Note: the PDK is modified. The flow below ran on IHP SG13G2 with a modified .lib file, in which the cells' delays, pin capacitances and power were randomly rescaled. The results are therefore not those of the original IHP SG13G2. The other PDK files (.lef, .gds, wire RC) are unchanged.

===== src/rtl/hazard_ctrl.sv =====
`default_nettype none
// ============================================================================
// Module   : hazard_ctrl
// Brief    : Pipeline hazard unit covering load-use bubbles, MDU busy stalls,
//            branch redirects, operand forwarding select and a stall counter.
//            Forwarding is enabled by defining HAZARD_CTRL_FWD_EN.
// Revision : 1.0
// ============================================================================
module hazard_ctrl #(
    parameter int DATA_W   = 32,
    parameter int REG_AW   = 5,
    parameter int LOAD_LAT = 1,
    parameter int MDU_LAT  = 4
) (
    input  logic              clk,
    input  logic              reset,
    input  logic [REG_AW-1:0] rs_id,
    input  logic [REG_AW-1:0] rt_id,
    input  logic              rs_used,
    input  logic              rt_used,
    input  logic [REG_AW-1:0] rd_exe,
    input  logic              exe_wen,
    input  logic              exe_load,
    input  logic [REG_AW-1:0] rd_mem,
    input  logic              mem_wen,
    input  logic              mdu_start,
    input  logic              br_taken,
    input  logic [DATA_W-1:0] br_target,
    output logic              pc_write,
    output logic              if_id_write,
    output logic              id_exe_write,
    output logic              if_id_flush,
    output logic              id_exe_flush,
    output logic              pc_src,
    output logic [DATA_W-1:0] pc_target,
    output logic [1:0]        fwd_a,
    output logic [1:0]        fwd_b,
    output logic              mdu_busy,
    output logic [31:0]       stall_count
);

    typedef enum logic [1:0] {
        ST_RUN      = 2'd0,
        ST_LD_STALL = 2'd1,
        ST_MDU_WAIT = 2'd2
    } state_t;

    // Counter preloads: the cycle spent in RUN already counts as the first stall cycle.
    localparam logic [3:0] c_MDU_CNT = 4'(MDU_LAT - 2);
    localparam logic [3:0] c_LD_CNT  = (LOAD_LAT > 1) ? 4'(LOAD_LAT - 2) : 4'd0;

    state_t      r_state;
    state_t      w_state_nxt;
    logic [3:0]  r_cnt;
    logic [3:0]  w_cnt_nxt;
    logic [31:0] r_stall_count;
    logic        w_luh;
    logic        w_raw;

    assign w_luh = exe_load & exe_wen & (rd_exe != '0) &
                   ((rs_used & (rs_id == rd_exe)) | (rt_used & (rt_id == rd_exe)));

`ifdef HAZARD_CTRL_FWD_EN
    assign w_raw = 1'b0;

    always_comb begin
        fwd_a = 2'b00;
        fwd_b = 2'b00;
        if (exe_wen & ~exe_load & (rd_exe != '0) & (rd_exe == rs_id))
            fwd_a = 2'b01;
        else if (mem_wen & (rd_mem != '0) & (rd_mem == rs_id))
            fwd_a = 2'b10;
        if (exe_wen & ~exe_load & (rd_exe != '0) & (rd_exe == rt_id))
            fwd_b = 2'b01;
        else if (mem_wen & (rd_mem != '0) & (rd_mem == rt_id))
            fwd_b = 2'b10;
    end
`else
    // No bypass paths: any in-flight writer of a used source holds ID until it retires.
    assign w_raw = (rs_used & ((exe_wen & (rd_exe != '0) & (rd_exe == rs_id)) |
                               (mem_wen & (rd_mem != '0) & (rd_mem == rs_id)))) |
                   (rt_used & ((exe_wen & (rd_exe != '0) & (rd_exe == rt_id)) |
                               (mem_wen & (rd_mem != '0) & (rd_mem == rt_id))));
    assign fwd_a = 2'b00;
    assign fwd_b = 2'b00;
`endif

    always_ff @(posedge clk or negedge reset) begin
        if (!reset) begin
            r_state       <= ST_RUN;
            r_cnt         <= 4'd0;
            r_stall_count <= 32'd0;
        end else begin
            r_state <= w_state_nxt;
            r_cnt   <= w_cnt_nxt;
            if (!pc_write && (r_stall_count != 32'hFFFF_FFFF))
                r_stall_count <= r_stall_count + 32'd1;
        end
    end

    always_comb begin
        w_state_nxt  = r_state;
        w_cnt_nxt    = r_cnt;
        pc_write     = 1'b1;
        if_id_write  = 1'b1;
        id_exe_write = 1'b1;
        if_id_flush  = 1'b0;
        id_exe_flush = 1'b0;
        pc_src       = 1'b0;
        pc_target    = '0;
        mdu_busy     = 1'b0;
        case (r_state)
            ST_RUN: begin
                if (mdu_start) begin
                    pc_write     = 1'b0;
                    if_id_write  = 1'b0;
                    id_exe_write = 1'b0;
                    mdu_busy     = 1'b1;
                    w_state_nxt  = ST_MDU_WAIT;
                    w_cnt_nxt    = c_MDU_CNT;
                end else if (w_luh || w_raw) begin
                    pc_write     = 1'b0;
                    if_id_write  = 1'b0;
                    id_exe_flush = 1'b1;
                    if (w_luh && (LOAD_LAT > 1)) begin
                        w_state_nxt = ST_LD_STALL;
                        w_cnt_nxt   = c_LD_CNT;
                    end
                end else if (br_taken) begin
                    pc_src      = 1'b1;
                    pc_target   = br_target;
                    if_id_flush = 1'b1;
                end
            end
            ST_LD_STALL: begin
                pc_write     = 1'b0;
                if_id_write  = 1'b0;
                id_exe_flush = 1'b1;
                if (r_cnt == 4'd0) w_state_nxt = ST_RUN;
                else               w_cnt_nxt   = r_cnt - 4'd1;
            end
            ST_MDU_WAIT: begin
                pc_write     = 1'b0;
                if_id_write  = 1'b0;
                id_exe_write = 1'b0;
                mdu_busy     = 1'b1;
                if (r_cnt == 4'd0) w_state_nxt = ST_RUN;
                else               w_cnt_nxt   = r_cnt - 4'd1;
            end
            default: begin
                w_state_nxt = ST_RUN;
                w_cnt_nxt   = 4'd0;
            end
        endcase
    end

    assign stall_count = r_stall_count;

endmodule
`default_nettype wire


===== config.mk =====
export PLATFORM = ihp-sg13g2
export DESIGN_NAME = hazard_ctrl
export DESIGN_NICKNAME = d
export VERILOG_FILES = /design/src/rtl/hazard_ctrl.sv
export SDC_FILE = /design/constraint.sdc
export NUM_CORES = 1
export LEC_CHECK = 0
export ABC_CLOCK_PERIOD_IN_PS = 1350
export BUFFER_PORTS_ARGS = -buffer_cell sg13g2_buf_2
export CORE_UTILIZATION = 45
export DETAILED_ROUTE_END_ITERATION = 16
export HOLD_SLACK_MARGIN = 0.15
export LIB_FILES = /design/modified/sg13g2_stdcell_typ_1p20V_25C.lib
export PLACE_DENSITY_LB_ADDON = 0.2
export SLEW_MARGIN = 30
export SYNTH_ARGS = -nofsm -noshare
export SYNTH_HDL_FRONTEND = slang
export SYNTH_SLANG_ARGS = --single-unit
export TNS_END_PERCENT = 50

===== constraint.sdc =====
create_clock -name clk -period 1.35 [get_ports clk]
set_clock_uncertainty 0.1 [all_clocks]
set_input_delay 0.135 -clock clk [delete_from_list [all_inputs] [get_ports clk]]
set_output_delay 0.135 -clock clk [all_outputs]
set_load 0.02 [all_outputs]

===== ihp-sg13g2_excerpts/config.mk =====
# Excerpt of ihp-sg13g2/config.mk
# The design's config.mk overrides what is set with ?=.
export DONT_USE_CELLS += \
sg13g2_lgcp_1 \
sg13g2_sighold \
sg13g2_slgcp_1 \
sg13g2_dfrbp_2
export IO_PLACER_V ?= Metal2
export IO_PLACER_H ?= Metal3
export CORE_MARGIN ?= 17.5
export PLACE_DENSITY ?= 0.65
export MIN_ROUTING_LAYER    ?= Metal2
export MAX_ROUTING_LAYER    ?= Metal5

===== ihp-sg13g2_excerpts/tech.lef =====
# Excerpt of ihp-sg13g2/lef/sg13g2_tech.lef
LAYER Metal2
  TYPE ROUTING ;
  DIRECTION VERTICAL ;
  PITCH 0.48 ;
  WIDTH 0.20 ;
END Metal2
LAYER Metal3
  TYPE ROUTING ;
  DIRECTION HORIZONTAL ;
  PITCH 0.42 ;
  WIDTH 0.20 ;
END Metal3
LAYER Metal4
  TYPE ROUTING ;
  DIRECTION VERTICAL ;
  PITCH 0.48 ;
  WIDTH 0.20 ;
END Metal4
LAYER Metal5
  TYPE ROUTING ;
  DIRECTION HORIZONTAL ;
  PITCH 0.42 ;
  WIDTH 0.20 ;
END Metal5
# Excerpt of ihp-sg13g2/lef/sg13g2_stdcell.lef
SITE CoreSite
  CLASS CORE ;
  SIZE 0.48 BY 3.78 ;
END CoreSite

===== ihp-sg13g2_excerpts/setRC.tcl =====
# Excerpt of ihp-sg13g2/setRC.tcl
# Resistance in kohm and capacitance in pF, per um of wire. Final timing uses extracted values instead.
set_layer_rc -layer Metal2 -resistance 2.53519E-03 -capacitance 1.69121E-04
set_layer_rc -layer Metal3 -resistance 1.54329E-03 -capacitance 1.82832E-04
set_layer_rc -layer Metal4 -resistance 6.31424E-04 -capacitance 1.66454E-04
set_layer_rc -layer Metal5 -resistance 6.84051E-04 -capacitance 8.57431E-05
set_wire_rc -signal -resistance 2.07259E-03 -capacitance 1.73072E-04
set_wire_rc -clock -resistance 2.48603E-03 -capacitance 1.44812E-04

===== ihp-sg13g2_excerpts/modified/cells.lib =====
/* modified .lib: these are not the original PDK's values */
/* An excerpt, not the whole library; the values are the modified ones that the flow read. Cells:
   for some kinds of gate, the type with the most instances after synthesis (run 1). It also covers
   part of the worst setup path after layout (run 1). Delay tables are given for some arcs of that
   path, cut to the rows and columns near its slews and loads. Of an arc's conditions, only those
   that set its delay on the path are kept. The other tables are samples, cut to their first index
   points. Other cells, attributes and tables are omitted. */
/* /design/modified/sg13g2_stdcell_typ_1p20V_25C.lib (modified) */
library (sg13g2_stdcell_typ_1p20V_25C) {
  delay_model : table_lookup;
  capacitive_load_unit (1,pf);
  leakage_power_unit : "1pW";
  time_unit : "1ns";
  voltage_unit : "1V";
  nom_voltage : 1.2;
  power_lut_template (POWER_7x7ds1) {
    variable_1 : input_transition_time;
    variable_2 : total_output_net_capacitance;
  }
  lu_table_template (TIMING_DELAY_7x7ds1) {
    variable_1 : input_net_transition;
    variable_2 : total_output_net_capacitance;
  }
  power_lut_template (passive_POWER_7x1ds1) {
    variable_1 : input_transition_time;
  }
  cell (sg13g2_a21o_1) {
    area : 12.7008;
    pin (X) {
      direction : "output";
      function : "((A1*A2)+B1)";
      max_capacitance : 0.3;
      timing () {
        related_pin : "A1";
        timing_sense : positive_unate;
        timing_type : combinational;
        when : "!B1";
        cell_fall (TIMING_DELAY_7x7ds1) {
          index_1 ("0.0186, 0.0966, 0.174");
          index_2 ("0.001, 0.0234, 0.039");
          values ( \
            "0.0874297, 0.147887, 0.18181", \
            "0.115818, 0.176919, 0.211009", \
            "0.134903, 0.197677, 0.232027" \
          );
        }
      }
    }
    pin (A1) {
      direction : "input";
      capacitance : 0.00203818;
    }
    pin (A2) {
      direction : "input";
      capacitance : 0.00210551;
    }
    pin (B1) {
      direction : "input";
      capacitance : 0.00197372;
    }
  }
  cell (sg13g2_a21oi_1) {
    area : 9.072;
    cell_leakage_power : 61.8176;
    pin (Y) {
      direction : "output";
      function : "!((A1*A2)+B1)";
      max_capacitance : 0.3;
    }
    pin (A1) {
      direction : "input";
      capacitance : 0.00226044;
    }
    pin (A2) {
      direction : "input";
      capacitance : 0.00228712;
    }
    pin (B1) {
      direction : "input";
      capacitance : 0.00215872;
    }
  }
  cell (sg13g2_and2_1) {
    area : 9.072;
    cell_leakage_power : 83.9421;
    pin (X) {
      direction : "output";
      function : "(A*B)";
      max_capacitance : 0.3;
      timing () {
        related_pin : "A";
        timing_sense : positive_unate;
        timing_type : combinational;
        cell_rise (TIMING_DELAY_7x7ds1) {
          index_1 ("0.0186, 0.0966");
          index_2 ("0.001, 0.0234, 0.039");
          values ( \
            "0.0358006, 0.0729443, 0.0965439", \
            "0.0531831, 0.0908523, 0.114411" \
          );
        }
      }
      internal_power () {
        related_pin : "B";
        rise_power (POWER_7x7ds1) {
          index_1 ("0.0186, 0.0966, 0.174");
          index_2 ("0.001, 0.0234, 0.039");
          values ( \
            "0.0074695, 0.00785422, 0.00785646", \
            "0.00723385, 0.00757823, 0.00767032", \
            "0.00719092, 0.00747799, 0.00751122" \
          );
        }
      }
    }
    pin (A) {
      direction : "input";
      capacitance : 0.00188149;
    }
    pin (B) {
      direction : "input";
      capacitance : 0.00187673;
    }
  }
  cell (sg13g2_buf_1) {
    area : 7.2576;
    cell_leakage_power : 55.1585;
    pin (X) {
      direction : "output";
      function : "A";
      max_capacitance : 0.3;
    }
    pin (A) {
      direction : "input";
      capacitance : 0.00203705;
    }
  }
  cell (sg13g2_buf_2) {
    area : 9.072;
    pin (X) {
      direction : "output";
      function : "A";
      max_capacitance : 0.6;
      timing () {
        related_pin : "A";
        timing_sense : positive_unate;
        timing_type : combinational;
        cell_fall (TIMING_DELAY_7x7ds1) {
          index_1 ("0.0186, 0.0966");
          index_2 ("0.001, 0.0468");
          values ( \
            "0.0641001, 0.128696", \
            "0.102195, 0.168156" \
          );
        }
      }
    }
    pin (A) {
      direction : "input";
      capacitance : 0.00235733;
    }
  }
  cell (sg13g2_dfrbpq_1) {
    area : 48.9888;
    cell_leakage_power : 372.677;
    pin (Q) {
      direction : "output";
      function : "IQ";
      max_capacitance : 0.3;
      timing () {
        related_pin : "CLK";
        timing_sense : non_unate;
        timing_type : rising_edge;
        cell_rise (TIMING_DELAY_7x7ds1) {
          index_1 ("0.0186, 0.0966");
          index_2 ("0.001, 0.0234, 0.039");
          values ( \
            "0.090661, 0.128502, 0.153626", \
            "0.112452, 0.150627, 0.175818" \
          );
        }
      }
    }
    pin (CLK) {
      direction : "input";
      capacitance : 0.0025758;
      internal_power () {
        rise_power (passive_POWER_7x1ds1) {
          index_1 ("0.0186, 0.0966");
          values ( \
            "0.015576, 0.0150313" \
          );
        }
      }
    }
    pin (D) {
      direction : "input";
      capacitance : 0.00132025;
    }
    pin (RESET_B) {
      direction : "input";
      capacitance : 0.00473059;
    }
    ff (IQ,IQN) {
      clear : "RESET_B'";
      clocked_on : "CLK";
      next_state : "D";
    }
  }
  cell (sg13g2_inv_1) {
    area : 5.4432;
    cell_leakage_power : 54.1828;
    pin (Y) {
      direction : "output";
      function : "!(A)";
      max_capacitance : 0.3;
    }
    pin (A) {
      direction : "input";
      capacitance : 0.00229396;
    }
  }
  cell (sg13g2_inv_4) {
    area : 10.8864;
    pin (Y) {
      direction : "output";
      function : "!(A)";
      max_capacitance : 1.2;
      timing () {
        related_pin : "A";
        timing_sense : negative_unate;
        timing_type : combinational;
        cell_fall (TIMING_DELAY_7x7ds1) {
          index_1 ("0.0186, 0.0966, 0.174");
          index_2 ("0.001, 0.0936");
          values ( \
            "0.0139876, 0.0620183", \
            "0.0275031, 0.101202", \
            "0.0343432, 0.130399" \
          );
        }
      }
    }
    pin (A) {
      direction : "input";
      capacitance : 0.00897688;
    }
  }
  cell (sg13g2_mux2_1) {
    area : 18.144;
    cell_leakage_power : 211.852;
    pin (X) {
      direction : "output";
      function : "(!S*A0)+(S*A1)";
      max_capacitance : 0.3;
      timing () {
        related_pin : "A0";
        timing_sense : positive_unate;
        timing_type : combinational;
        cell_rise (TIMING_DELAY_7x7ds1) {
          index_1 ("0.0186, 0.0966, 0.174");
          index_2 ("0.001, 0.0234, 0.039");
          values ( \
            "0.0575442, 0.108982, 0.141314", \
            "0.0834113, 0.135091, 0.167494", \
            "0.101014, 0.153344, 0.185851" \
          );
        }
      }
    }
    pin (A0) {
      direction : "input";
      capacitance : 0.00244688;
    }
    pin (A1) {
      direction : "input";
      capacitance : 0.00253846;
    }
    pin (S) {
      direction : "input";
      capacitance : 0.00444427;
    }
  }
  cell (sg13g2_nand2_1) {
    area : 7.2576;
    cell_leakage_power : 47.1224;
    pin (Y) {
      direction : "output";
      function : "!(A*B)";
      max_capacitance : 0.3;
    }
    pin (A) {
      direction : "input";
      capacitance : 0.00210673;
    }
    pin (B) {
      direction : "input";
      capacitance : 0.00217403;
    }
  }
  cell (sg13g2_nand3_1) {
    area : 9.072;
    pin (Y) {
      direction : "output";
      function : "!(A*B*C)";
      max_capacitance : 0.3;
      timing () {
        related_pin : "B";
        timing_sense : negative_unate;
        timing_type : combinational;
        cell_rise (TIMING_DELAY_7x7ds1) {
          index_1 ("0.0186, 0.0966");
          index_2 ("0.001, 0.0234");
          values ( \
            "0.0271742, 0.0856477", \
            "0.0524832, 0.125509" \
          );
        }
      }
    }
    pin (A) {
      direction : "input";
      capacitance : 0.00210223;
    }
    pin (B) {
      direction : "input";
      capacitance : 0.00219693;
    }
    pin (C) {
      direction : "input";
      capacitance : 0.00217479;
    }
  }
  cell (sg13g2_nor4_1) {
    area : 10.8864;
    cell_leakage_power : 92.7785;
    pin (Y) {
      direction : "output";
      function : "!(A+B+C+D)";
      max_capacitance : 0.3;
      timing () {
        related_pin : "B";
        timing_sense : negative_unate;
        timing_type : combinational;
        cell_rise (TIMING_DELAY_7x7ds1) {
          index_1 ("0.0186, 0.0966, 0.174");
          index_2 ("0.001, 0.0234");
          values ( \
            "0.100985, 0.343813", \
            "0.123792, 0.367737", \
            "0.139043, 0.386851" \
          );
        }
      }
    }
    pin (A) {
      direction : "input";
      capacitance : 0.00319582;
    }
    pin (B) {
      direction : "input";
      capacitance : 0.00321321;
    }
    pin (C) {
      direction : "input";
      capacitance : 0.00318039;
    }
    pin (D) {
      direction : "input";
      capacitance : 0.00303087;
    }
  }
  cell (sg13g2_o21ai_1) {
    area : 9.072;
    cell_leakage_power : 74.7176;
    pin (Y) {
      direction : "output";
      function : "!((A1+A2)*B1)";
      max_capacitance : 0.3;
      timing () {
        related_pin : "A1";
        timing_sense : negative_unate;
        timing_type : combinational;
        cell_rise (TIMING_DELAY_7x7ds1) {
          index_1 ("0.0186, 0.0966, 0.174");
          index_2 ("0.001, 0.0234");
          values ( \
            "0.0554784, 0.18561", \
            "0.0791391, 0.212507", \
            "0.0945237, 0.235525" \
          );
        }
      }
    }
    pin (A1) {
      direction : "input";
      capacitance : 0.00279839;
    }
    pin (A2) {
      direction : "input";
      capacitance : 0.0027727;
    }
    pin (B1) {
      direction : "input";
      capacitance : 0.00266399;
    }
  }
  cell (sg13g2_or4_1) {
    area : 14.5152;
    cell_leakage_power : 104.252;
    pin (X) {
      direction : "output";
      function : "(A+B+C+D)";
      max_capacitance : 0.3;
      timing () {
        related_pin : "A";
        timing_sense : positive_unate;
        timing_type : combinational;
        cell_rise (TIMING_DELAY_7x7ds1) {
          index_1 ("0.0186, 0.0966, 0.174");
          index_2 ("0.001, 0.0234, 0.039");
          values ( \
            "0.0533645, 0.108381, 0.143287", \
            "0.0873977, 0.142293, 0.177211", \
            "0.110915, 0.166786, 0.201577" \
          );
        }
      }
    }
    pin (A) {
      direction : "input";
      capacitance : 0.0020444;
    }
    pin (B) {
      direction : "input";
      capacitance : 0.00197275;
    }
    pin (C) {
      direction : "input";
      capacitance : 0.00194687;
    }
    pin (D) {
      direction : "input";
      capacitance : 0.00188201;
    }
  }
  cell (sg13g2_tielo) {
    area : 7.2576;
    cell_leakage_power : 54.3771;
    pin (L_LO) {
      direction : "output";
      function : "0";
    }
  }
  cell (sg13g2_xor2_1) {
    area : 14.5152;
    cell_leakage_power : 92.4085;
    pin (X) {
      direction : "output";
      function : "(A^B)";
      max_capacitance : 0.3;
      timing () {
        related_pin : "B";
        timing_sense : positive_unate;
        timing_type : combinational;
        when : "!A";
        cell_rise (TIMING_DELAY_7x7ds1) {
          index_1 ("0.0966, 0.174, 0.3294");
          index_2 ("0.001, 0.0234");
          values ( \
            "0.0721997, 0.161048", \
            "0.0866782, 0.175579", \
            "0.108055, 0.197173" \
          );
        }
      }
      internal_power () {
        related_pin : "B";
        rise_power (POWER_7x7ds1) {
          index_1 ("0.0186, 0.0966");
          index_2 ("0.001, 0.0234, 0.039");
          values ( \
            "0.0066794, 0.00628583, 0.00608235", \
            "0.00602436, 0.00597218, 0.00584071" \
          );
        }
      }
    }
    pin (A) {
      direction : "input";
      capacitance : 0.00568782;
    }
    pin (B) {
      direction : "input";
      capacitance : 0.00508425;
    }
  }
}

The following results are with the modified .lib, not the original.
---- Word-level counts from Yosys, hierarchy flattened ----
Index checks and enable logic that the tools add are counted.
word-level totals
  output and inout bits ................... 75
  input bits .............................. 61
  word-level logic and storage cells ...... 68
  register bits after elaboration ......... 38
operators by class
  bitwise operators ....................... 17
  mux-type cells .......................... 24
  reductions and logical operators ........ 10
  equality and inequality tests ........... 12
  add/subtract/negate cells ............... 2
operators with widths
  kind                   number
  $mux 32                4
  $add 32x1->32 const B  1
  $ne 32x32->1 const B   1
  $eq 5x5->1             6
  $and 1x1->1            13
  $mux 1                 10
  $reduce_bool 5->1      2
  $mux 4                 2
  $pmux 1 s2             4
  $pmux 4 s2             1
  $logic_not 4->1        1
  $mux 2                 2
  $ne 2x2->1 const B     2
  $or 1x1->1             4
  $pmux 2 s2             1
  $reduce_and 2->1       2
  $sub 4x1->4 const B    1
  $eq 2x1->1 const B     1
  $eq 2x2->1 const B     1
  $logic_not 2->1        1
  $ne 2x1->1 const B     1
  $reduce_or 2->1        1
  $logic_and 1x1->1      1
  $logic_not 1->1        1
  $logic_or 1x1->1       1

---- Logic depth before layout (Yosys ltp) ----
Gate-level depths: netlist (run 1).
  depth in word-level cells ............... 12
  mapped depth ............................ 10
  depth with buffers taken out ............ 8

---- Worst setup path after synthesis (run 1) ----
Ideal clock, no wire load.
  kind .................................... input -> output
  from .................................... input port rd_exe[2]
  to ...................................... output port pc_src
  stages .................................. 9
  data arrival time ....................... 1069 ps
  slack ................................... 46 ps
  data required time ...................... 1115 ps
  cells stage by stage .................... or4_1 > o21ai_1 > a21o_1 > nand3_1 > inv_1 > and2_1 > buf_1 > buf_2 > buf_1
between the ends
  longest elaborated chain between the ends .. 10
RTL lines
  what                                   line        source
  start, declared                        21          input logic [REG_AW-1:0] rd_exe,
  $reduce_bool 5->1                      60, 80, 82
  $and 1x1->1                            80, 82
  $and 1x1->1, on equally long branches  80, 82
  $or 1x1->1, on equally long branches   80, 82
  $and 1x1->1, on equally long branches  80, 82
  $or 1x1->1                             81          (mem_wen & (rd_mem != '0) & (rd_mem == rs_id)))) |
  $logic_or 1x1->1 *                     121         end else if (w_luh || w_raw) begin
  $mux 1 * (3 in a row)                  n/a
  end, declared                          34          output logic pc_src,
Every way passes the cells marked *; elsewhere a longest branch is shown, timed or not.

---- Worst setup path after layout (run 1) ----
  from .................................... input port rd_exe[2]
  to ...................................... register r_stall_count[8] (netlist: stall_count[8])
between the ends
  longest elaborated chain between the ends .. 12
RTL lines
  what                                   line        source
  $reduce_bool 5->1                      60, 80, 82
  $and 1x1->1                            80, 82
  $and 1x1->1, on equally long branches  80, 82
  $or 1x1->1, on equally long branches   80, 82
  $and 1x1->1, on equally long branches  80, 82
  $or 1x1->1                             81
  $logic_or 1x1->1 *                     121
  $mux 1 *                               121
  $mux 1 *                               114         if (mdu_start) begin
  $pmux 1 s2 *                           112         case (r_state)
  $logic_not 1->1 *                      96          if (!pc_write && (r_stall_count != 32'hFFFF_FFFF))
  $logic_and 1x1->1 *                    96
  end signal, assigned                   97          r_stall_count <= r_stall_count + 32'd1;
  end, declared                          56          logic [31:0] r_stall_count;
Marks and branches as above.
A chain may end at the register's enable or synchronous reset.

---- The excerpt's cells in the synthesized netlist (run 1) ----
cells by type
  cell type                      number  total area (um2)
  dfrbpq_1                       37      1812.6
  and2_1                         34      308.4
  xor2_1                         31      450.0
  inv_1                          20      108.9
  nor4_1                         15      163.3
  nand2_1                        13      94.3
  nand3_1                        12      108.9
  buf_1                          11      79.8
  mux2_1                         6       108.9
  a21oi_1                        6       54.4
  o21ai_1                        6       54.4
  or4_1                          3       43.5
  a21o_1                         2       25.4
  buf_2                          2       18.1
  tielo                          1       7.3
  types not in the excerpt (14)  66      869.1
  total                          265     4307.3

---- Worst setup path after layout (run 1), arc by arc ----
Loads are pin plus wire capacitance. Wire resistance can move a delay away from a plain table lookup.
start of the path
  kind .................................... input -> register
  arrival at the input port ............... 0.1350 ns
arcs
  cell type  arc      edge in and out  input wire delay (ns)  input transition (ns)  load (pF)  arc delay (ns)
  buf_2      A -> X   fall -> fall     0.0000                 0.0001                 0.0184     0.0794
  xor2_1     A -> X   fall -> fall     0.0003                 0.0415                 0.0114     0.0849
  nor4_2     A -> Y   fall -> rise     0.0002                 0.0578                 0.0066     0.1436
  nand3_1    A -> Y   rise -> fall     0.0001                 0.1081                 0.0028     0.0773
  a21o_1     A1 -> X  fall -> fall     0.0000                 0.0578                 0.0070     0.1181
  nand3_1    B -> Y   fall -> rise     0.0001                 0.0362                 0.0136     0.0676
  inv_4      A -> Y   rise -> fall     0.0001                 0.0680                 0.0199     0.0355
  buf_1      A -> X   fall -> fall     0.0003                 0.0246                 0.0077     0.0752
  buf_1      A -> X   fall -> fall     0.0001                 0.0345                 0.0210     0.1140
  buf_4      A -> X   fall -> fall     0.0003                 0.0768                 0.0486     0.1294
  nor4_1     B -> Y   fall -> rise     0.0007                 0.0543                 0.0073     0.1803
  xor2_1     B -> X   rise -> rise     0.0001                 0.1643                 0.0039     0.0962
end of the path
  data arrival time ....................... 1.3388 ns
  data required time ...................... 1.4068 ns
  slack ................................... 0.0680 ns

The following results are with the modified .lib, not the original.
==> results.md, run 1 <==
- Htree depth: 3
- Vias in the first global route: approximately 2600
- Number of diodes: 0
- Area share of and/or/nand/nor cells after synthesis: a little under 30%
- Initial Util: about 47%
- Minimum clock period: around 1.3 ns
- Largest net degree at the start of global routing: 9
- Reg2reg end: stall_count[27]
- Vias: 2462
- Dpl cells: 415
- Worst-path maximum fanout: 8
- Slew Limit Headroom: 90.6%
- Mapped Area: 4310 sq um
- Iteration-0 DRC count of the detailed router: 130
- Max-cap viol count: 0
- Worst-margin pin slew: 0.235 ns
- Critical path type: in -> reg
- Worst Path Required: 1.41 ns
- Ys Warns: 1
- Count of cell types in the netlist: 29
- Ports: 136
- Core footprint: 9210 sq um
- Arrival @ worst endpoint: 1.34 ns
- Root Driver: buf_4
- Die area: 17600 sq um
- Pwr dens: 664 nW/um^2
- Width of the die: 133 microns
- Tap Cells: 0
- Fmax: 780 MHz
- CTS tree: built
- Synthesized flop and latch total: 37
- WL/cell: approximately 24 microns
- Endpoint class of the critical path: flip-flop
- CTS max path bufs: 2
- First-pass GRT wire length: 16900 microns
- Max-fanout violation count: 0
- HPWL after DPL: between 8000 and 9000 microns
- RD Place Congestion: about 0.61
- DRT Wirelength: about 11000 microns
- Final net count: 538
- Critical Path, Cell by Cell: buf_2, xor2_1, nor4_2, nand3_1, a21o_1, nand3_1, inv_4, buf_1, buf_1, buf_4, nor4_1, xor2_1
- Remaining DRCs: 0
- Final WS setup: 0.0680 ns
- Main combinational cell family by area after synthesis: simple AND/OR/NAND/NOR gates
- DR pass1 iterations: 4
- Clk slew on worst S/H paths: about 0.050 ns
- Die Y: 133 microns
- Routed Metal4 length: 223 microns
- Post-route cell area: 6680 sq um
- VDD IR max: slightly below 5 mV
- Yosys top cell area share: roughly 42%
- Hold/Removal Path Class: reg -> reg
- GRT Total Usage: 8.58%
- Crit Reg-Reg Startpoint: stall_count[18]
- Reg2Reg Depth: 8
- Static leakage: 163 nW
- Num CTS Buffers: 9
- Initial antenna violation count: 0
- Placed cell area: 5580 sq um
- Dominant synthesized flop cell: dfrbpq_1
- RSZ-0062 raised after global routing: yes
- Worst setup SP type: input pin
- Outcome: complete, no violations
- Filler instances: roughly 440
- Max Slew Vio Count: 0
- Leading area contributor after synthesis: dfrbpq_1
- Wire length on Metal3: 4910 microns
- Final hold vios: 0
- CTS sink cnt: 37
- Clock Latency Late Sink: 0.22 ns
- Non-filler instance count after layout: 478
- Hold path depth: 3
- Area Growth Syn to Fin: 55.1%
- Slowest stage delay, CP: around 0.18 ns
- Final ANT Viol Nets: 0
- Number of setup violations in the final report: 0
- Port bufs: between 100 and 150
- Register area share after synthesis: a little over two fifths
- Ranking of synthesized cells by area: dfrbpq_1 (42%), xor2_1 (10%), and2_1 (7.2%)
- Row count: 25
- XOR/XNOR Fraction of Synth Area: 14.8%
- Complex-gate fraction of the synthesized area: about 3.4%
- GRT overflow: 0
- Metal2 wire length: 6100 microns
- Synth Instances: between 200 and 300
- Period Utilization, post-route: 95.0%
- Flop2flop setup slack: approximately 0.090 ns
- Syn Area/Cell: 16.3 sq um
- Slowest CP cell: nor4_1
- Dpl ws: -0.101 ns
- Vias/cell: 5.15
- Layout cell share with drive strength beyond 1: 35.6%
- Mux contribution to synthesized area: around 2.5%
- Hold endpoint: stall_count[31]
- Hold_sp: stall_count[29]
[routing by layer]
layer,GRT usage [%],share of wire [%],up-vias
Metal1,-,-,1346
Metal2,22.1,54,1077
Metal3,13.3,44,39
Metal4,0,2.0,0
Metal5,0,0,-
[placed cells by master (no fill, tap or decap), drive strengths merged]
master	n
and2	34
nand2b	2
dfrbpq	37
nor4	21
nand2	14
xnor2	13
a21oi	6
o21ai	6
inv	20
tielo	4
mux2	6
dlygate4sd3	45
nor3	15
or4	3
and4	4
xor2	31
a22oi	1
nand4	8
buf	185
nor2b	3
a21o	2
nand3	12
nor2	6
[how the worst max path moves through the flow]
stage	startpoint	endpoint	slack, ns
6_report	rd_exe[2]	stall_count[8]	0.07
5_1_grt	stall_count[1]	stall_count[14]	-0.05
4_1_cts	rd_exe[2]	pc_target[5]	0.02
3_5_place_dp	rd_mem[1]	stall_count[8]	-0.10
3_3_place_gp	rd_exe[0]	stall_count[21]	-0.06
2_1_floorplan	rd_exe[2]	pc_src	0.05
[cells in the mapped netlist (3+ instances only)]
master     n
nor3_1    14
nand2_1   13
mux2_1     6
nor2_1     6
dfrbpq_1  37
nand4_1    8
xor2_1    31
xnor2_1   13
o21ai_1    6
nand3_1   12
nor4_2     6
and4_1     4
a21oi_1    6
and2_1    34
buf_1     11
nor4_1    15
buf_8      5
or4_1      3
inv_1     20
[report_power, final]
group	internal (mW)	switching [mW]
Combinational	0.693	0.625
Clock	0.223	0.245
Sequential	2.52	0.126
[per-stage QoR]
step	hold WS, ns	utilization (%)	TNS, ns	total power [mW]
3_3_place_gp	0.0576	60.6	-1.61	3.63
5_1_grt	0.166	72.6	-0.566	4.63
6_report	0.149	72.6	0	4.44
3_5_place_dp	0.0595	60.6	-3.01	3.66
2_1_floorplan	0.0673	-	0	3.27
4_1_cts	0.151	70.6	0	4.38
[critical path: cells and delay by family]
kind	cells	cell delay, ns
compound gates	1	0.12
buf+inv	5	0.44
simple gates	4	0.47
xor+xnor	2	0.18
[logic make-up (layout without fill, tap and decap cells)]
kind of cell / count (synthesis) / after routing
xor+xnor: 44 / 44
compound gates: 15 / 15
mux: 6 / 6
simple gates: 122 / 122
buf+inv: 40 / 250
flops: 37 / 37
other cells: 1 / 4
[repair_timing]
action	in CTS	in global routing
endpoints found under the hold margin	37	0
hold buffers	45	0
setup endpoints to repair	34	60
setup buffers	0	6
pin swaps	0	8
gates resized for setup	4	18
[cell type report]
cell class | count | area [sq um] | area share, %
multi-input combinational | 187 | 2180 | 32.6
sequential | 37 | 1810 | 27.1
inverter | 20 | 114 | 1.71
clock buffer | 12 | 158 | 2.36
tie | 4 | 29.0 | 0.434
timing repair buffer | 218 | 2390 | 35.8
[state kept, by name, indices dropped and copies added (netlist names)]
name and cells:
stall_count 32, r_cnt 4, r_state 1
No activity file was read; power rests on OpenSTA's default activity.
==> run 2, diff against run 1 <==
- ABC_CLOCK_PERIOD_IN_PS: 1350 -> 1500
- clock period: 1.35 -> 1.5 ns (I/O delays scaled with it)
The following results are with the modified .lib, not the original.
==> run 2 against run 1 <==
  * Cell count down 1.7%
  * Routed wire length increased by 3.3%
  * Hold slack better by 0.00057 ns
  * Non-clock buffer count down 8
  * Sequential power shrank 10%
  * Final area fell by 2.3%
  * Highest routed layer unchanged
  * Critical path depth is 5 lower
  * Critical endpoint is now stall_count[14]
==> results.md, run 2 (same netlist as run 1, synthesis figures left out) <==
- Outcome: complete, no violations
- Vias: 2470 (+0.32%)
- Non-filler instance count after layout: 470 (-1.7%)
- Static leakage: 168 nW (+3.2%)
- Dpl ws: 0.0130 ns (+0.114 ns)
- Die area: 17600 sq um (unchanged)
- Worst path bufs/invs: 2 (-3)
- Iteration-0 DRC count of the detailed router: 123 (-5.4%)
- DRT Wirelength: 11600 microns (+3.3%)
- Vias/cell: 5.26 (+2.0%)
- Dpl cells: 407 (-1.9%)
- Routed Metal4 length: 157 microns (-30%)
- Root Driver: buf_4
- Number of setup violations in the final report: 0 (unchanged)
- Largest net degree at the start of global routing: 9 (unchanged)
- Worst-margin pin slew: 0.238 ns (+0.00288 ns)
- Max reg flops: 32 (unchanged)
- CTS tree: built
- HPWL after DPL: 8680 microns (+3.1%)
- Minimum clock period: 1.41 ns
- CTS max path bufs: 2 (unchanged)
- Area Growth Syn to Fin: 51.6%
- Port bufs: 130 (unchanged)
- Post-CTS Setup Inserts: 0 (unchanged)
- Slowest CP cell: nor4_1
- Initial Util: 46.8% (unchanged)
- GRT Total Usage: 9.02% (+0.44 points)
- Leading cell type in the layout, fill and taps excluded: buf_2
- Delay-heaviest family, CP: simple AND/OR/NAND/NOR gates
- Filler instances: 449 (+1.4%)
- First-pass GRT wire length: 17500 microns (+4.0%)
- Die Y: 133 microns (unchanged)
- Max-cap viol count: 0 (unchanged)
- Commonest non-fill, non-tap cells in the layout: buf_2 (139), dlygate4sd3_1 (52), dfrbpq_1 (37)
- Max-fanout violation count: 0 (unchanged)
- Remaining DRCs: 0 (unchanged)
- Final WS setup: 0.0916 ns (+0.0235 ns)
- Slowest stage delay, CP: 0.23 ns (+0.05 ns)
- RSZ-0062 raised after global routing: no
- Critical Path, Cell by Cell: nand2_2, nor3_1, nand4_1, buf_1, buf_1, nor4_1, xor2_1
- Worst setup SP type: flip-flop
- Core footprint: 9210 sq um (unchanged)
- Period Utilization, post-route: 93.9%
- Worst Path Required: 1.57 ns (+0.16 ns)
- Critical path type: reg -> reg
- Post-route cell area: 6530 sq um (-2.3%)
- Worst path most repeated cell: buf_1
- TNS Setup: 0 ns (unchanged)
- Clk slew on worst S/H paths: 0.04 ns (about the same)
- Clock Latency Late Sink: 0.24 ns (+0.02 ns)
- Placed cell area: 5510 sq um (-1.2%)
- Initial antenna violation count: 0 (unchanged)
- GRT overflow: 0 (unchanged)
- Final net count: 530 (-1.5%)
- Endpoint class of the critical path: flip-flop
- Row count: 25 (unchanged)
- Wire length on Metal3: 4970 microns (+1.2%)
- Slew Limit Headroom: 90.5% (-0.11 points)
- Hold/Removal Path Class: reg -> reg
- Max Slew Vio Count: 0 (unchanged)
- Fmax: 710 MHz
- Width of the die: 133 microns (unchanged)
- DR pass1 iterations: 4 (unchanged)
- Final hold vios: 0 (unchanged)
- Htree depth: 3 (unchanged)
- Num CTS Buffers: 9 (unchanged)
- Worst-path maximum fanout: 8 (unchanged)
- Metal2 wire length: 6480 microns (+6.2%)
- CTS sink cnt: 37 (unchanged)
- Ports: 136 (unchanged)
- Number of diodes: 0 (unchanged)
- Arrival @ worst endpoint: 1.47 ns (+0.13 ns)
- Pwr dens: 614 nW/um^2 (-7.5%)
- VDD IR max: 7.65 mV (+55%)
- WL/cell: 24.7 microns (+5.1%)
- Final ANT Viol Nets: 0 (unchanged)
- Tap Cells: 0 (unchanged)
- Vias in the first global route: 2567 (-1.3%)
- Layout cell share with drive strength beyond 1: 34.5% (-1.1 points)
- RD Place Congestion: 0.606 (-0.79%)
## run 2: cell count changes in the layout (fill, tap and decap cells not counted), moves of 2 or more
cell and delta:
buf_1 -11, buf_8 -7, dlygate4sd3_1 +7, buf_2 +6, buf_4 -3, nor4_1 +2, nor4_2 -2
## run 2: tightest hold or removal path, cell delays in order, from the launching register on
cell	delay, ns
dfrbpq_1	0.11
nand2_1	0.04
nor4_2	0.04
xor2_1	0.03
## run 2: metal layers
metal	up-vias	track usage [%]	share of wire (%)
Metal4	0	0	1.4
Metal3	42	13.8	43
Metal5	-	0	0
Metal2	1104	23.5	56
Metal1	1324	-	-
## run 2: area by class of cell
class	instances	area, sq um	area share, %
tie	4	29.0	0.444
inverter	20	114	1.75
multi-input combinational	187	2140	32.8
clock buffer	12	158	2.42
sequential	37	1810	27.8
timing repair buffer	210	2270	34.8
## run 2: path summary, 6_finish.rpt
kind | from | slack (ns) | to | cells after the start
min reg2reg | stall_count[7] | 0.15 | stall_count[9] | 3
max in group asynchronous | reset | 0.64 | stall_count[9] | 3
min in group asynchronous | reset | 0.38 | stall_count[13] | 2
max reg2reg | stall_count[1] | 0.09 | stall_count[14] | 7
max | stall_count[1] | 0.09 | stall_count[14] | 7
min | stall_count[7] | 0.15 | stall_count[9] | 3
## run 2: through the flow
step                utilization, %  hold slack, ns  power (mW)
finish                        70.9           0.150        4.01
global route                  70.9           0.169        4.19
CTS                           70.8           0.151        3.98
detailed placement            59.8          0.0615        3.29
global placement              59.8          0.0581        3.27
floorplan                        -          0.0673        2.95
## run 2: power by group
| part | internal [mW] | switching [mW] |
|---|---|---|
| clock | 0.200 | 0.213 |
| combinational | 0.635 | 0.576 |
| sequential | 2.27 | 0.112 |
| total | 3.11 | 0.902 |
## run 2: repair_timing
item	4_1_cts	5_1_grt
hold endpoints to repair	38	0
hold buffers	52	0
setup endpoints to repair	0	38
gates resized for setup	0	6
==> run 3, diff against run 2 <==
- ABC_CLOCK_PERIOD_IN_PS: 1500 -> 1400
- clock period: 1.5 -> 1.4 ns (I/O delays scaled with it)
The following results are with the modified .lib, not the original.
==> run 3 against run 2 <==
  * Sequential cell count unchanged
  * Fmax up 3.7%
  * Routed wire length down 4.7%
  * Core utilization up 0.53 points
  * Hold slack worse by 0.0033 ns
  * Count of clock-buffer cells in the layout unchanged
  * Critical path depth unchanged
  * Cell count up 1.3%
  * Worst setup slack worse by 0.050 ns
  * Sequential share of layout area down 0.21 points
  * Die area unchanged
  * First-iteration DRC count up 1.6%
  * Critical endpoint is now stall_count[9]
==> results.md, run 3 (same netlist as run 1, synthesis figures left out) <==
- Clock Latency Late Sink: 0.23 ns (about the same)
- Hold/Removal Path Class: reg -> reg
- Dpl cells: 409 (+0.49%)
- GRT overflow: 0 (unchanged)
- Reg2reg end: stall_count[9]
- Clk slew on worst S/H paths: 0.04 ns (about the same)
- Worst path bufs/invs: 3 (+1)
- Port bufs: 130 (unchanged)
- Max-cap viol count: 0 (unchanged)
- Slowest stage delay, CP: 0.38 ns (+0.15 ns)
- Core footprint: 9210 sq um (unchanged)
- Largest net degree at the start of global routing: 9 (unchanged)
- Final hold vios: 0 (unchanged)
- Final ANT Viol Nets: 0 (unchanged)
- Die Y: 133 microns (unchanged)
- Period Utilization, post-route: 97.0% (+3.2 points)
- Leading cell type in the layout, fill and taps excluded: buf_2
- TNS Setup: 0 ns (unchanged)
- Hold_sp: stall_count[0]
- Area Growth Syn to Fin: 52.8%
- Minimum clock period: 1.36 ns (-0.0498 ns)
- Delay-heaviest family, CP: buffers and inverters
- Tap Cells: 0 (unchanged)
- Number of setup violations in the final report: 0 (unchanged)
- Row count: 25 (unchanged)
- First-pass GRT wire length: 16900 microns (-3.8%)
- VDD IR max: 13.0 mV (+69%)
- Slew Limit Headroom: 91.2% (+0.66 points)
- Htree depth: 3 (unchanged)
- Crit Reg-Reg Startpoint: stall_count[15]
- Fmax: 736 MHz (+3.7%)
- Critical Path, Cell by Cell: dlygate4sd3_1, inv_1, nor4_2, nor2b_2, buf_1, nor4_2, xor2_1
- Non-filler instance count after layout: 476 (+1.3%)
- Worst path most repeated cell: nor4_2
- Die area: 17600 sq um (unchanged)
- Initial antenna violation count: 0 (unchanged)
- Critical path type: reg -> reg
- Vias in the first global route: 2609 (+1.6%)
- Worst-path maximum fanout: 7 (-1)
- Max-fanout violation count: 0 (unchanged)
- RSZ-0062 raised after global routing: yes
- CTS tree: built
- Root Driver: buf_4
- Arrival @ worst endpoint: 1.42 ns (-0.05 ns)
- Vias: 2436 (-1.4%)
- Num CTS Buffers: 9 (unchanged)
- Initial Util: 46.8% (unchanged)
- Endpoint class of the critical path: flip-flop
- Number of diodes: 0 (unchanged)
- Layout cell share with drive strength beyond 1: 35.3% (+0.83 points)
- Filler instances: 465 (+3.6%)
- DR pass1 iterations: 4 (unchanged)
- Worst-margin pin slew: 0.221 ns (-0.0166 ns)
- Worst Path Required: 1.46 ns (-0.11 ns)
- Commonest non-fill, non-tap cells in the layout: buf_2 (138), dlygate4sd3_1 (47), dfrbpq_1 (37)
- Reg2Reg Depth: 7 (unchanged)
- Post-route cell area: 6580 sq um (+0.75%)
- RD Place Congestion: 0.609 (+0.54%)
- Ports: 136 (unchanged)
- GRT Total Usage: 8.55% (-0.47 points)
- Vias/cell: 5.12 (-2.6%)
- Placed cell area: 5500 sq um (-0.13%)
- Outcome: complete, no violations
- Worst setup SP type: flip-flop
- Max Slew Vio Count: 0 (unchanged)
- Remaining DRCs: 0 (unchanged)
- WL/cell: 23.2 microns (-5.9%)
- Slowest CP cell: dlygate4sd3_1
- Hold endpoint: stall_count[3]
- Max reg flops: 32 (unchanged)
- Iteration-0 DRC count of the detailed router: 125 (+1.6%)
- Static leakage: 164 nW (-2.8%)
- Hold path depth: 3 (unchanged)
- DRT Wirelength: 11100 microns (-4.7%)
- CTS max path bufs: 2 (unchanged)
- Tot Pwr: 4.27 mW (+6.5%)
- Flop2flop setup slack: 0.04 ns (-0.05 ns)
- Pwr dens: 649 nW/um^2 (+5.7%)
- Width of the die: 133 microns (unchanged)
- HPWL after DPL: 8390 microns (-3.2%)
- CTS sink cnt: 37 (unchanged)
- Final net count: 536 (+1.1%)
## run 3: cell types whose count changed in the layout (fill, tap and decap cells not counted), moves of 3 or more
cell	delta
nor3_2	+3
nor3_1	-3
buf_1	+10
dlygate4sd3_1	-5
## run 3: worst max path at each step
stage          cells past startpoint  slack [ns]            start         endpoint
3_3_place_gp                      10       -0.04        rd_exe[0]  stall_count[14]
4_1_cts                           11       0.003        rd_exe[1]    pc_target[22]
2_1_floorplan                      9        0.09        rd_exe[2]           pc_src
6_report                           7        0.04  stall_count[15]   stall_count[9]
3_5_place_dp                      10       -0.05        rd_exe[1]  stall_count[15]
5_1_grt                            8       -0.04  stall_count[18]   stall_count[6]
## run 3: cell type report
class	instances	area, sq um	share of cell area (%)
sequential	37	1810	27.5
inverter	20	114	1.74
clock buffer	12	158	2.40
multi-input combinational	187	2180	33.2
tie	4	29.0	0.441
timing repair buffer	216	2280	34.7
## run 3: power breakdown
group | switching [mW] | internal [mW]
Clock | 0.233 | 0.215
Sequential | 0.114 | 2.43
Combinational | 0.603 | 0.668
## run 3: what timing repair did
action,4_1_cts,5_1_grt
hold buffers,49,0
setup buffers,0,7
resized for setup,1,16
setup endpoints to repair,22,60
pin swaps,0,2
hold endpoints to repair,45,0
## run 3: routing by layer
layer   GRT usage (%)  routed length [microns]  vias up  part of all wire, %
Metal4          0.214                      173        0                  1.6
Metal3           13.6                     4780       25                   43
Metal2           21.3                     6110     1072                   55
Metal5              0                        0        -                    0
Metal1              -                        -     1339                    -
## run 3: through the flow
step | setup slack, ns | utilization [%] | hold WS, ns
after floorplan | 0.0865 | - | 0.0673
after global placement | -0.0384 | 59.8 | 0.0576
after detailed placement | -0.0536 | 59.8 | 0.0606
after CTS | 0.00291 | 70.2 | 0.150
after global routing | -0.0383 | 71.5 | 0.166
final | 0.0414 | 71.5 | 0.146
## run 3: worst reg2reg max path, stage delays in order (launching register included)
cell	delay, ns
dfrbpq_1	0.12
dlygate4sd3_1	0.38
inv_1	0.07
nor4_2	0.15
nor2b_2	0.19
buf_1	0.16
nor4_2	0.06
xor2_1	0.07
